--- src/rtl/contador_ctrl_if.sv ---
// Bus between contador_ctrl, its two requesters and the shared 16-bit down counter.
// master = requester/counter side, slave = the scheduler.
interface contador_ctrl_if #(
  parameter int N = 16
);
  logic         REQ_A;
  logic         REQ_B;
  logic [N-1:0] PERIOD_A;
  logic [N-1:0] PERIOD_B;
  logic         ABORT;
  logic [N-1:0] Q;
  logic [1:0]   MODO;
  logic         ENB;
  logic [N-1:0] D;
  logic         GNT_A;
  logic         GNT_B;
  logic         DONE_A;
  logic         DONE_B;
  logic         BUSY;

  modport master (
    output REQ_A, REQ_B, PERIOD_A, PERIOD_B, ABORT, Q,
    input  MODO, ENB, D, GNT_A, GNT_B, DONE_A, DONE_B, BUSY
  );

  modport slave (
    input  REQ_A, REQ_B, PERIOD_A, PERIOD_B, ABORT, Q,
    output MODO, ENB, D, GNT_A, GNT_B, DONE_A, DONE_B, BUSY
  );
endinterface

--- src/rtl/contador_ctrl.sv ---
// Round-robin timer scheduler: grants the shared down counter to A or B, loads the
// winner's period, counts it to zero and returns a one-cycle done pulse to the winner.
module contador_ctrl #(
  parameter int N = 16
) (
  input logic             CLK,
  input logic             RESET_L,
  contador_ctrl_if.slave  bus
);

  typedef enum logic [1:0] {IDLE, LOAD, COUNT, DONE} state_t;

  state_t       state, state_nxt;
  logic         last_b;
  logic         win_a;
  logic [N-1:0] period_q;
  logic [1:0]   modo_q;
  logic         gnt_a, gnt_b;
  logic         done_a, done_b;
  logic         busy_q;

  always_comb begin
    state_nxt = state;
    unique case (state)
      IDLE:  if (bus.REQ_A || bus.REQ_B) state_nxt = LOAD;
      LOAD:  state_nxt = bus.ABORT ? IDLE : COUNT;
      COUNT: begin
        // abort wins over a simultaneous terminal count
        if (bus.ABORT)        state_nxt = IDLE;
        else if (bus.Q == '0) state_nxt = DONE;
      end
      DONE:  state_nxt = IDLE;
    endcase
  end

  // A wins alone, or on a tie when B was served last
  assign win_a = bus.REQ_A && (!bus.REQ_B || last_b);

  always_ff @(posedge CLK or negedge RESET_L) begin
    if (!RESET_L) begin
      state    <= IDLE;
      last_b   <= 1'b1;
      period_q <= '0;
      modo_q   <= 2'b00;
      gnt_a    <= 1'b0;
      gnt_b    <= 1'b0;
      done_a   <= 1'b0;
      done_b   <= 1'b0;
      busy_q   <= 1'b0;
    end else begin
      state <= state_nxt;
      if (state == IDLE && state_nxt == LOAD) begin
        gnt_a    <= win_a;
        gnt_b    <= !win_a;
        last_b   <= !win_a;
        period_q <= win_a ? bus.PERIOD_A : bus.PERIOD_B;
      end else if (state_nxt == IDLE) begin
        gnt_a <= 1'b0;
        gnt_b <= 1'b0;
      end
      unique case (state_nxt)
        IDLE:    modo_q <= 2'b00;
        LOAD:    modo_q <= 2'b11;
        default: modo_q <= 2'b01;
      endcase
      // grant is stable on entry to DONE, so the pulse goes to the current owner
      done_a <= (state_nxt == DONE) && gnt_a;
      done_b <= (state_nxt == DONE) && gnt_b;
      busy_q <= (state_nxt != IDLE);
    end
  end

  assign bus.MODO   = modo_q;
  assign bus.D      = period_q;
  assign bus.GNT_A  = gnt_a;
  assign bus.GNT_B  = gnt_b;
  assign bus.DONE_A = done_a;
  assign bus.DONE_B = done_b;
  assign bus.BUSY   = busy_q;
  // the counter only moves while an operation is owned and not being aborted
  assign bus.ENB    = !bus.ABORT &&
                      ((state == LOAD) || (state == COUNT && bus.Q != '0));

endmodule

--- src/flat_wrapper.sv ---
// flat-port wrapper written by rule: the top's interface ports become plain ports
module contador_ctrl_flat 
#(
  parameter int N = 16
)
  (CLK, RESET_L, bus_REQ_A, bus_REQ_B, bus_PERIOD_A, bus_PERIOD_B, bus_ABORT, bus_Q, bus_MODO, bus_ENB, bus_D, bus_GNT_A, bus_GNT_B, bus_DONE_A, bus_DONE_B, bus_BUSY);
  contador_ctrl_if #(.N(N)) bus_i ();
  input logic CLK;
  input logic RESET_L;
  input wire logic [$bits(bus_i.REQ_A)-1:0] bus_REQ_A;
  input wire logic [$bits(bus_i.REQ_B)-1:0] bus_REQ_B;
  input wire logic [$bits(bus_i.PERIOD_A)-1:0] bus_PERIOD_A;
  input wire logic [$bits(bus_i.PERIOD_B)-1:0] bus_PERIOD_B;
  input wire logic [$bits(bus_i.ABORT)-1:0] bus_ABORT;
  input wire logic [$bits(bus_i.Q)-1:0] bus_Q;
  output wire logic [$bits(bus_i.MODO)-1:0] bus_MODO;
  output wire logic [$bits(bus_i.ENB)-1:0] bus_ENB;
  output wire logic [$bits(bus_i.D)-1:0] bus_D;
  output wire logic [$bits(bus_i.GNT_A)-1:0] bus_GNT_A;
  output wire logic [$bits(bus_i.GNT_B)-1:0] bus_GNT_B;
  output wire logic [$bits(bus_i.DONE_A)-1:0] bus_DONE_A;
  output wire logic [$bits(bus_i.DONE_B)-1:0] bus_DONE_B;
  output wire logic [$bits(bus_i.BUSY)-1:0] bus_BUSY;
  assign bus_i.REQ_A = bus_REQ_A;
  assign bus_i.REQ_B = bus_REQ_B;
  assign bus_i.PERIOD_A = bus_PERIOD_A;
  assign bus_i.PERIOD_B = bus_PERIOD_B;
  assign bus_i.ABORT = bus_ABORT;
  assign bus_i.Q = bus_Q;
  assign bus_MODO = bus_i.MODO;
  assign bus_ENB = bus_i.ENB;
  assign bus_D = bus_i.D;
  assign bus_GNT_A = bus_i.GNT_A;
  assign bus_GNT_B = bus_i.GNT_B;
  assign bus_DONE_A = bus_i.DONE_A;
  assign bus_DONE_B = bus_i.DONE_B;
  assign bus_BUSY = bus_i.BUSY;
  contador_ctrl #(.N(N)) u_core (.CLK(CLK), .RESET_L(RESET_L), .bus(bus_i));
endmodule
--- config.mk ---
export PLATFORM = asap7
export DESIGN_NAME = contador_ctrl_flat
export DESIGN_NICKNAME = d
export VERILOG_FILES = /design/src/rtl/contador_ctrl_if.sv /design/src/rtl/contador_ctrl.sv /design/src/flat_wrapper.sv
export SDC_FILE = /design/constraint.sdc
export NUM_CORES = 1
export LEC_CHECK = 0
export ABC_CLOCK_PERIOD_IN_PS = 200
export BUFFER_PORTS_ARGS = -buffer_cell BUFx2_ASAP7_75t_R
export CORE_AREA = 1 1 8.7 8.9
export CORNER = TC
export CTS_BUF_LIST = BUFx4_ASAP7_75t_R BUFx8_ASAP7_75t_R
export CTS_CLUSTER_DIAMETER = 40
export DETAILED_ROUTE_END_ITERATION = 6
export DIE_AREA = 0 0 9.7 9.9
export GPL_ROUTABILITY_DRIVEN = 0
export PLACE_DENSITY = 0.56
export SLEW_MARGIN = 20
export SYNTH_ARGS = -nofsm -noshare
export SYNTH_HDL_FRONTEND = slang
export SYNTH_SLANG_ARGS = --single-unit
--- constraint.sdc ---
# times in ps, capacitances in fF
create_clock -name CLK -period 200 [get_ports CLK]
set_clock_uncertainty 10 [all_clocks]
set_input_delay 30 -clock CLK [delete_from_list [all_inputs] [get_ports CLK]]
set_output_delay 30 -clock CLK [all_outputs]
set_load 5 [all_outputs]
==> results of run 1 <==
## placed cells by master, fill, tap and decap left out, types with 2 or more instances in the layout
cell	count
BUFx2	94
BUFx3	27
INVx1	25
DFFASRHQNx1	25
TIEHIx1	25
AO222x2	16
BUFx6f	5
OR4x1	4
AO21x1	4
OA21x2	4
INVx2	3
BUFx4	3
NOR2x1	2
AND4x1	2
OR2x2	2
## final timing paths
| kind | start | end | slack [ps] | depth (start not counted) |
|---|---|---|---|---|
| worst max-delay path | u_core.state[1] | bus_ENB | -76 | 4 |
| worst min-delay path | bus_PERIOD_A[12] | u_core.bus.D[12] | 6 | 3 |
| worst max register to register | u_core.state[0] | u_core.bus.D[13] | -27 | 4 |
| worst min register to register | u_core.bus.GNT_A | u_core.bus.GNT_A | 63 | 2 |
| max in group asynchronous | RESET_L | u_core.last_b | 118 | 4 |
| min in group asynchronous | RESET_L | u_core.bus.D[8] | 8 | 4 |
## sequential cells by signal, summed over array words and instances (netlist names)
| signal | cells |
|---|---|
| u_core.bus.DONE_A | 1 |
| u_core.last_b | 1 |
| u_core.bus.DONE_B | 1 |
| u_core.bus.D | 16 |
| u_core.state | 2 |
| u_core.bus.MODO | 2 |
| u_core.bus.GNT_A | 1 |
| u_core.bus.GNT_B | 1 |
## layout make-up
cell class              count  area, um2  area share [%]
clock buffers               3      0.306            1.02
clock inverters             1     0.0583           0.195
inverters                  28       1.36            4.52
multi-input cells          44       5.99            20.0
flip-flops and latches     25       9.48            31.6
well taps                  56       1.63            5.45
tie cells                  25       1.09            3.65
repair buffers            127       10.1            33.6
## routing by layer
metal  track usage, %  vias to the layer above  wire, um
M2               12.7                      855       187
M7                  0                        -         0
M1                  -                      644         -
M4               3.35                       30        51
M3               12.4                      111       227
M5               2.37                        0        23
M6                  0                        0         0
## cells by family (layout without fill, tap and decap cells)
| group | after synthesis | in the layout |
|---|---|---|
| other cells | 1 | 25 |
| buf+inv | 33 | 159 |
| compound gates | 24 | 27 |
| flops | 25 | 25 |
| xor+xnor | 1 | 1 |
| simple gates | 16 | 16 |
## worst register-to-register path: stages, from the launching register on
cell         delay [ps]
DFFASRHQNx1          71
BUFx3                30
OA211x2              49
INVx8                17
AO222x2              34
## repair_timing
item | CTS | global route
setup endpoints to repair | 25 | 40
cloned | 3 | 0
gates resized for setup | 9 | 20
pin swaps | 4 | 1
setup buffers | 3 | 2
hold buffers | 36 | 0
endpoints found under the hold margin | 32 | 0
## power breakdown
group          internal (mW)  switching, mW  total (mW)  leakage [nW]
logic                  0.260          0.276       0.536          17.0
registers              0.235         0.0246       0.259          4.19
clock network         0.0287         0.0434      0.0720         0.409
==> reports/results.tsv, run 1 <==
stage	metric	value	unit
cells_and_area	filler cell count	329	
cells_and_area	end-of-flow core utilization	51.7	%
run_status	status	finished, violations left	
worst_setup_path	CP cell instances	XOR2x2 > AND2x4 > OA31x2 > BUFx6f	
worst_setup_path	CP max FO	3	
power	Total Power	0.868	mW
flow_run	# Max-Cap Violations	0	
synthesis	library cells used by synthesis	22	
die	Die Footprint	96.0	um2
worst_setup_path	Worst Path Arrival	236	ps
clock_network	worst skew pair latency	53	ps
cells_and_area	n_diodes	0	
synthesis	XOR/XNOR Fraction of Synth Area	0.938	%
synthesis	top-area cell type share of the netlist area	55.4	%
worst_setup_path	Max stage delay on crit path	71	ps
die	Initial Utilization	29.5	%
grt	vias in the first global route	1672	
drt	DR pass1 iterations	3	
worst_setup_path	Worst setup EP type	output pin	
clock_network	Clock Tree Root	BUFx4	
synthesis	Post-synth top flop	DFFASRHQNx1	
power	Power Density	28900	nW/um2
synthesis	complex-gate fraction of the synthesized area	22.3	%
clock_network	htree depth	1	
timing	Hold Worst Slack	5.56	ps
synthesis	YS warnings	1	
cells_and_area	Area Growth Syn to Fin	75.3	%
synthesis	#FFs+latches synth	25	
synthesis	largest family of logic cells by synthesized area	compound AO/OA/AOI/OAI gates	
drt	Wirelength per Cell	1.59	um
drt	DRC	0	
timing	fin crit share	138	%
timing	Setup TNS	-498	ps
worst_setup_path	Worst path slowest cell	DFFASRHQNx1	
drt	Vias/cell	5.31	
timing	Setup Viol. Count Final	21	
synthesis	Syn Inst Count	100	
worst_setup_path	WP data required	160	ps
timing	fin. max-slew vios	0	
power	worst vdd ir	0.00478	V
cells_and_area	Layout Cell Area excl Fill	30.0	um2
drt	drt initial violations	43	
min_path	Min-Delay Path Class	in -> reg	
timing	worst setup margin	-75.7	ps
clock_network	Num CTS Buffers	3	
grt	Total Routing Usage GR	6.28	%
timing	Fin. Hold Viols	0	
grt	pin count of the biggest net entering global routing	18	
synthesis	post-synthesis async set-or-reset flop share	100	%
clock_network	CTS tree	done	
worst_setup_path	buffer and inverter count on the worst path	1	
placement	Placed Cells	261	
cells_and_area	Final #Nets	307	
placement	DP HPWL	341	um
synthesis	synthesized area per cell	0.171	um2
die	Die H	9.90	um
clock_network	Reg clk slew, reported paths	26	ps
die	Core Area	58.0	um2
cells_and_area	share of layout cells above drive strength 1	64.8	%
synthesis	top post-synthesis cells by count	INVx1, DFFASRHQNx1, AO222x2	
grt	grt total ovfl	0	
clock_network	TritonCTS sink count	25	
synthesis	count leader, synth	INVx1	
synthesis	area leader, netlist	DFFASRHQNx1	
placement	dpl ws	-30.6	ps
synthesis	Seq/Total Area, Yosys	55.4	%
timing	RSZ-0062 raised after global routing	true	
synthesis	simple-gate area share of the yosys netlist	8.87	%
synthesis	Mapped Area	17.1	um2
drt	drt total wl	490	um
cells_and_area	non-filler cells, final	309	
drt	DR vias	1640	
die	# rows	28	
timing	achievable frequency	3.63	GHz
worst_setup_path	largest delay contributor family on the critical path	flip-flops	
run_status	failing checks	negative setup slack	
worst_setup_path	Worst Setup Start Kind	flip-flop	
timing	slew margin rel.	78.0	%
clock_network	maximum clock path buffer count	2	
grt	global-route wire length before repair	779	um
worst_setup_path	Setup CP Type	reg -> out	
synthesis	ranking of synthesized cells by area	DFFASRHQNx1, AO222x2, INVx1	
power	Leak	21.6	nW
placement	Buffers on Ports	76	
synthesis	Adder-Cell Fraction of Synth Area	0	%
timing	post-layout min period	276	ps
drt	Antenna Nets Post-Route	0	
die	# IOs	77	
die	Chip Width	9.70	um
placement	placed instance area	25.6	um2
timing	worst slew pin tran	70.4	ps
No activity file was read; power rests on OpenSTA's default activity.
==> run 2: changes to the inputs <==
--- a/config.mk
+++ b/config.mk
@@ -5,16 +5,15 @@
 export SDC_FILE = /design/constraint.sdc
 export NUM_CORES = 1
 export LEC_CHECK = 0
-export ABC_CLOCK_PERIOD_IN_PS = 200
+export ABC_CLOCK_PERIOD_IN_PS = 350
 export BUFFER_PORTS_ARGS = -buffer_cell BUFx2_ASAP7_75t_R
-export CORE_AREA = 1 1 8.7 8.9
+export CORE_AREA = 1 1 9.6 9.8
 export CORNER = TC
 export CTS_BUF_LIST = BUFx4_ASAP7_75t_R BUFx8_ASAP7_75t_R
 export CTS_CLUSTER_DIAMETER = 40
 export DETAILED_ROUTE_END_ITERATION = 6
-export DIE_AREA = 0 0 9.7 9.9
-export GPL_ROUTABILITY_DRIVEN = 0
-export PLACE_DENSITY = 0.56
+export DIE_AREA = 0 0 10.6 10.8
+export PLACE_DENSITY = 0.46
 export SLEW_MARGIN = 20
 export SYNTH_ARGS = -nofsm -noshare
 export SYNTH_HDL_FRONTEND = slang
==> constraint.sdc (replaced) <==
# times in ps, capacitances in fF
create_clock -name CLK -period 350 [get_ports CLK]
set_clock_uncertainty 10 [all_clocks]
set_input_delay 52.5 -clock CLK [delete_from_list [all_inputs] [get_ports CLK]]
set_output_delay 52.5 -clock CLK [all_outputs]
set_load 5 [all_outputs]
==> reports/results.tsv, run 2 (synthesized netlist as in run 1, its figures left out) <==
stage	metric	value	unit
run_status	status	finished, violations left	
run_status	failing checks	negative hold slack	
grt	Total Routing Usage GR	4.74	%
worst_setup_path	largest delay contributor family on the critical path	flip-flops	
power	Power Density	17300	nW/um2
worst_setup_path	CP max FO	6	
worst_setup_path	Reg2Reg Setup Slack	122	ps
clock_network	maximum clock path buffer count	2	
drt	Wirelength per Cell	1.70	um
timing	post-layout min period	322	ps
clock_network	postcts setup bufs	0	
clock_network	htree depth	1	
die	Chip Width	10.6	um
cells_and_area	Area Growth Syn to Fin	47.1	%
worst_setup_path	worst reg2reg path depth	3	
cells_and_area	filler cell count	400	
clock_network	CTS Hold Bufs	0	
timing	fin crit share	92.0	%
clock_network	Clock Tree Root	BUFx4	
timing	slew margin rel.	65.3	%
cells_and_area	max FFs per register	16	
die	# rows	32	
min_path	Min-Delay Path Class	in -> async	
power	worst vdd ir	0.00234	V
worst_setup_path	Max stage delay on crit path	79	ps
worst_setup_path	WP data required	288	ps
timing	RSZ-0062 raised after global routing	false	
timing	achievable frequency	3.10	GHz
cells_and_area	share of layout cells above drive strength 1	53.3	%
drt	DR vias	1384	
timing	worst slew pin tran	111	ps
timing	Fin. Hold Viols	1	
worst_setup_path	Worst path slowest cell	DFFASRHQNx1	
worst_setup_path	Crit. path cell count	4	
timing	fin. max-slew vios	0	
timing	Hold Worst Slack	-0.245	ps
clock_network	Reg clk slew, reported paths	27	ps
placement	DP HPWL	347	um
grt	global-route wire length before repair	668	um
grt	grt total ovfl	0	
die	Die H	10.8	um
clock_network	worst skew pair latency	54	ps
worst_setup_path	Worst R2R Start	u_core.state[1]	
die	Core Area	73.7	um2
clock_network	Num CTS Buffers	3	
worst_setup_path	Critical Path Source	u_core.state[0]	
worst_setup_path	CP cell instances	XOR2x2 > AND2x2 > OA31x2 > BUFx2	
clock_network	TritonCTS sink count	25	
flow_run	# Max-Cap Violations	0	
worst_setup_path	crit path capture	bus_ENB	
cells_and_area	commonest non-fill, non-tap cell in the layout	BUFx2	
cells_and_area	Final #Nets	253	
placement	GPL Wtd Cong	0.517	
worst_setup_path	buffer and inverter count on the worst path	1	
timing	Setup Viol. Count Final	0	
clock_network	Post-CTS Resized	0	
worst_setup_path	Worst setup EP type	output pin	
die	Initial Utilization	23.2	%
drt	Vias/cell	5.26	
die	Die Footprint	114	um2
worst_setup_path	Worst Path Arrival	260	ps
power	Leak	15.0	nW
clock_network	CTS tree	done	
placement	Buffers on Ports	76	
drt	DRC	0	
timing	Setup TNS	0	ps
worst_setup_path	Worst Setup Start Kind	flip-flop	
grt	vias in the first global route	1443	
worst_setup_path	RR Endpoint	u_core.bus.D[1]	
grt	pin count of the biggest net entering global routing	26	
cells_and_area	n_diodes	0	
drt	Antenna Nets Post-Route	0	
cells_and_area	most frequent cells in the layout	BUFx2, INVx1, DFFASRHQNx1, TIEHIx1, AO222x2	
drt	DR pass1 iterations	2	
drt	drt total wl	447	um
worst_setup_path	Setup CP Type	reg -> out	
die	# IOs	77	
drt	drt initial violations	17	
run 2: layout make-up:
class,count,area [um2],area share [%]
clock buffers,3,0.306,1.22
multi-input cells,41,5.50,21.8
tie cells,25,1.09,4.35
repair buffers,76,5.54,22.0
inverters,28,1.33,5.27
flip-flops and latches,25,9.48,37.7
clock inverters,1,0.0583,0.232
well taps,64,1.87,7.42
run 2: where the power goes:
part           switching (mW)  internal [mW]
clock network          0.0257         0.0164
logic                   0.142          0.101
registers              0.0156          0.134
run 2: worst min-delay path by stage:
stage / cells past startpoint / from / to
6_report: 1 / RESET_L / u_core.bus.D[0]
4_1_cts: 1 / RESET_L / u_core.bus.D[0]
2_1_floorplan: 0 / RESET_L / u_core.last_b
3_5_place_dp: 2 / u_core.bus.GNT_A / u_core.bus.DONE_A
5_1_grt: 1 / RESET_L / u_core.bus.D[0]
3_3_place_gp: 2 / u_core.bus.GNT_A / u_core.bus.DONE_A
run 2: worst reg2reg max path, stage by stage (launching register included):
cell         delay (ps)
DFFASRHQNx1          77
AND3x1               33
OA21x2               48
AO222x2              43
run 2: layer usage:
| metal | GRT usage (%) | up-vias | wire length (um) |
|---|---|---|---|
| M1 | - | 530 | - |
| M2 | 9.15 | 722 | 162 |
| M3 | 8.94 | 87 | 185 |
| M4 | 2.21 | 45 | 45 |
| M5 | 3.21 | 0 | 53 |
| M6 | 0 | 0 | 0 |
| M7 | 0 | - | 0 |
run 2: stage by stage:
stage               power, mW  instances  worst slack, ps  cell area [um2]  util (%)
floorplan               0.350        124              112             18.2         -
global placement        0.399        259             91.7             24.8      33.6
detailed placement      0.399        259             91.0             24.8      33.6
CTS                     0.442        263             26.6             25.2      34.1
global route            0.453        263             18.9             25.2      34.1
finish                  0.435        263             27.9             25.2      34.1
==> run 3: changes to the inputs <==
--- a/config.mk
+++ b/config.mk
@@ -7,13 +7,13 @@
 export LEC_CHECK = 0
 export ABC_CLOCK_PERIOD_IN_PS = 350
 export BUFFER_PORTS_ARGS = -buffer_cell BUFx2_ASAP7_75t_R
-export CORE_AREA = 1 1 9.6 9.8
+export CORE_AREA = 1 1 7 7.2
 export CORNER = TC
 export CTS_BUF_LIST = BUFx4_ASAP7_75t_R BUFx8_ASAP7_75t_R
 export CTS_CLUSTER_DIAMETER = 40
 export DETAILED_ROUTE_END_ITERATION = 6
-export DIE_AREA = 0 0 10.6 10.8
-export PLACE_DENSITY = 0.46
+export DIE_AREA = 0 0 8 8.2
+export PLACE_DENSITY = 0.82
 export SLEW_MARGIN = 20
 export SYNTH_ARGS = -nofsm -noshare
 export SYNTH_HDL_FRONTEND = slang
==> reports/results.tsv, run 3 (synthesized netlist as in run 1, its figures left out) <==
stage	metric	value	unit
die	# rows	22	
power	Comb power frac	55.7	%
timing	fin crit share	92.5	%
clock_network	maximum clock path buffer count	2	
grt	grt total ovfl	0	
worst_setup_path	Worst Path Arrival	261	ps
drt	Antenna Nets Post-Route	0	
flow_run	# Max-Cap Violations	0	
min_path	Min-Delay Path Class	in -> async	
die	Die H	8.20	um
run_status	status	finished, violations left	
drt	DR vias	1425	
die	# IOs	77	
drt	drt initial violations	36	
timing	fin. max-slew vios	0	
power	Flop pwr share	34.4	%
power	Net Sw Power	0.184	mW
clock_network	Post-CTS Resized	0	
drt	Vias/cell	5.86	
cells_and_area	storage element area	9.48	um2
cells_and_area	Layout Cell Area excl Fill	24.6	um2
worst_setup_path	Critical Path Source	u_core.state[1]	
clock_network	Clock Tree Root	BUFx4	
clock_network	CTS tree	done	
die	Die Footprint	65.6	um2
drt	M3 wire len	189	um
power	Internal	0.253	mW
placement	DP HPWL	330	um
cells_and_area	share of layout cells above drive strength 1	53.3	%
power	switch share	42.1	%
drt	Wirelength per Cell	1.68	um
power	Clk pwr share	9.9	%
cells_and_area	most frequent cells in the layout	BUFx2, INVx1, DFFASRHQNx1, TIEHIx1, AO222x2	
cells_and_area	n_diodes	0	
cells_and_area	Final #Nets	253	
die	Chip Width	8	um
grt	vias in the first global route	1445	
power	Leak	15.0	nW
power	Total Power	0.437	mW
cells_and_area	max FFs per register	16	
worst_setup_path	Worst Setup Start Kind	flip-flop	
timing	Fin. Hold Viols	1	
grt	global-route wire length before repair	642	um
drt	drt total wl	409	um
clock_network	TritonCTS sink count	25	
run_status	failing checks	negative hold slack	
placement	GPL Wtd Cong	0.547	
drt	DRC	0	
clock_network	Reg clk slew, reported paths	27	ps
drt	Top Metal Used	M5	
cells_and_area	filler cell count	176	
timing	achievable frequency	3.09	GHz
timing	RSZ-0062 raised after global routing	false	
cells_and_area	multi-input combinational cell area	5.50	um2
drt	WL M4	54	um
clock_network	worst skew pair latency	54	ps
timing	worst slew pin tran	113	ps
drt	M2 wire length	132	um
placement	placed instance area	24.2	um2
cells_and_area	commonest non-fill, non-tap cell in the layout	BUFx2	
worst_setup_path	Setup CP Type	reg -> out	
clock_network	postcts setup bufs	0	
timing	Setup TNS	0	ps
timing	Setup Viol. Count Final	0	
die	Core Area	35.3	um2
power	worst vdd ir	0.00516	V
timing	Hold Worst Slack	-1.14	ps
power	Power Density	17700	nW/um2
placement	Buffers on Ports	76	
drt	DR pass1 iterations	3	
clock_network	htree depth	1	
worst_setup_path	Worst R2R Start	u_core.state[1]	
worst_setup_path	WP data required	288	ps
worst_setup_path	Worst setup EP type	output pin	
grt	pin count of the biggest net entering global routing	26	
cells_and_area	non-filler cells, final	243	
clock_network	Num CTS Buffers	3	
timing	slew margin rel.	64.7	%
worst_setup_path	CP max FO	6	
die	Initial Utilization	48.5	%
timing	post-layout min period	324	ps
placement	Placed Cells	239	
clock_network	CTS Hold Bufs	0	
cells_and_area	Area Growth Syn to Fin	43.9	%
grt	Total Routing Usage GR	7.63	%
run 3: cell types whose count changed in the layout (fill, tap and decap cells not counted):
cell   change
INVx4      +1
INVx2      -1
run 3: power groups by stage:
| stage | sequential (mW) | clock [mW] | combinational (mW) |
|---|---|---|---|
| 2_1_floorplan | 0.151 | 0 | 0.200 |
| 3_5_place_dp | 0.153 | 0 | 0.244 |
| 3_3_place_gp | 0.152 | 0 | 0.242 |
| 4_1_cts | 0.150 | 0.0442 | 0.245 |
| 6_report | 0.150 | 0.0432 | 0.243 |
| 5_1_grt | 0.152 | 0.0455 | 0.252 |
run 3: path summary, 6_finish.rpt:
kind	endpoint	slack, ps	depth (start not counted)
min reg2reg	u_core.bus.DONE_A	56	2
max	bus_ENB	26	4
min	u_core.bus.D[7]	-1	1
max reg2reg	u_core.bus.D[15]	121	3
min in group CLK	u_core.bus.D[12]	11	2
max in group asynchronous	u_core.last_b	276	1
run 3: area by class of cell:
| type | instances | share of cell area (%) |
|---|---|---|
| timing repair buffer | 76 | 22.5 |
| clock buffer | 3 | 1.24 |
| sequential | 25 | 38.5 |
| multi-input combinational | 41 | 22.3 |
| tap | 44 | 5.21 |
| inverter | 28 | 5.39 |
| clock inverter | 1 | 0.355 |
| tie | 25 | 4.44 |
run 3: layer usage:
metal | up-vias | GRT usage [%]
M1 | 530 | -
M2 | 739 | 14.9
M3 | 122 | 15.1
M4 | 34 | 3.62
M5 | 0 | 4.16
M6 | 0 | 0
M7 | - | 0
run 3: metrics by stage:
step,setup slack (ps),utilization (%)
after floorplan,112,-
after global placement,93.3,68.6
after detailed placement,88.8,68.6
after CTS,25.3,69.8
after global routing,20.3,69.8
final,26.1,69.8
run 3: critical path: stages (launching register included):
cell         delay, ps
DFFASRHQNx1         82
XOR2x2              44
AND2x2              25
OA31x2              29
BUFx2               27
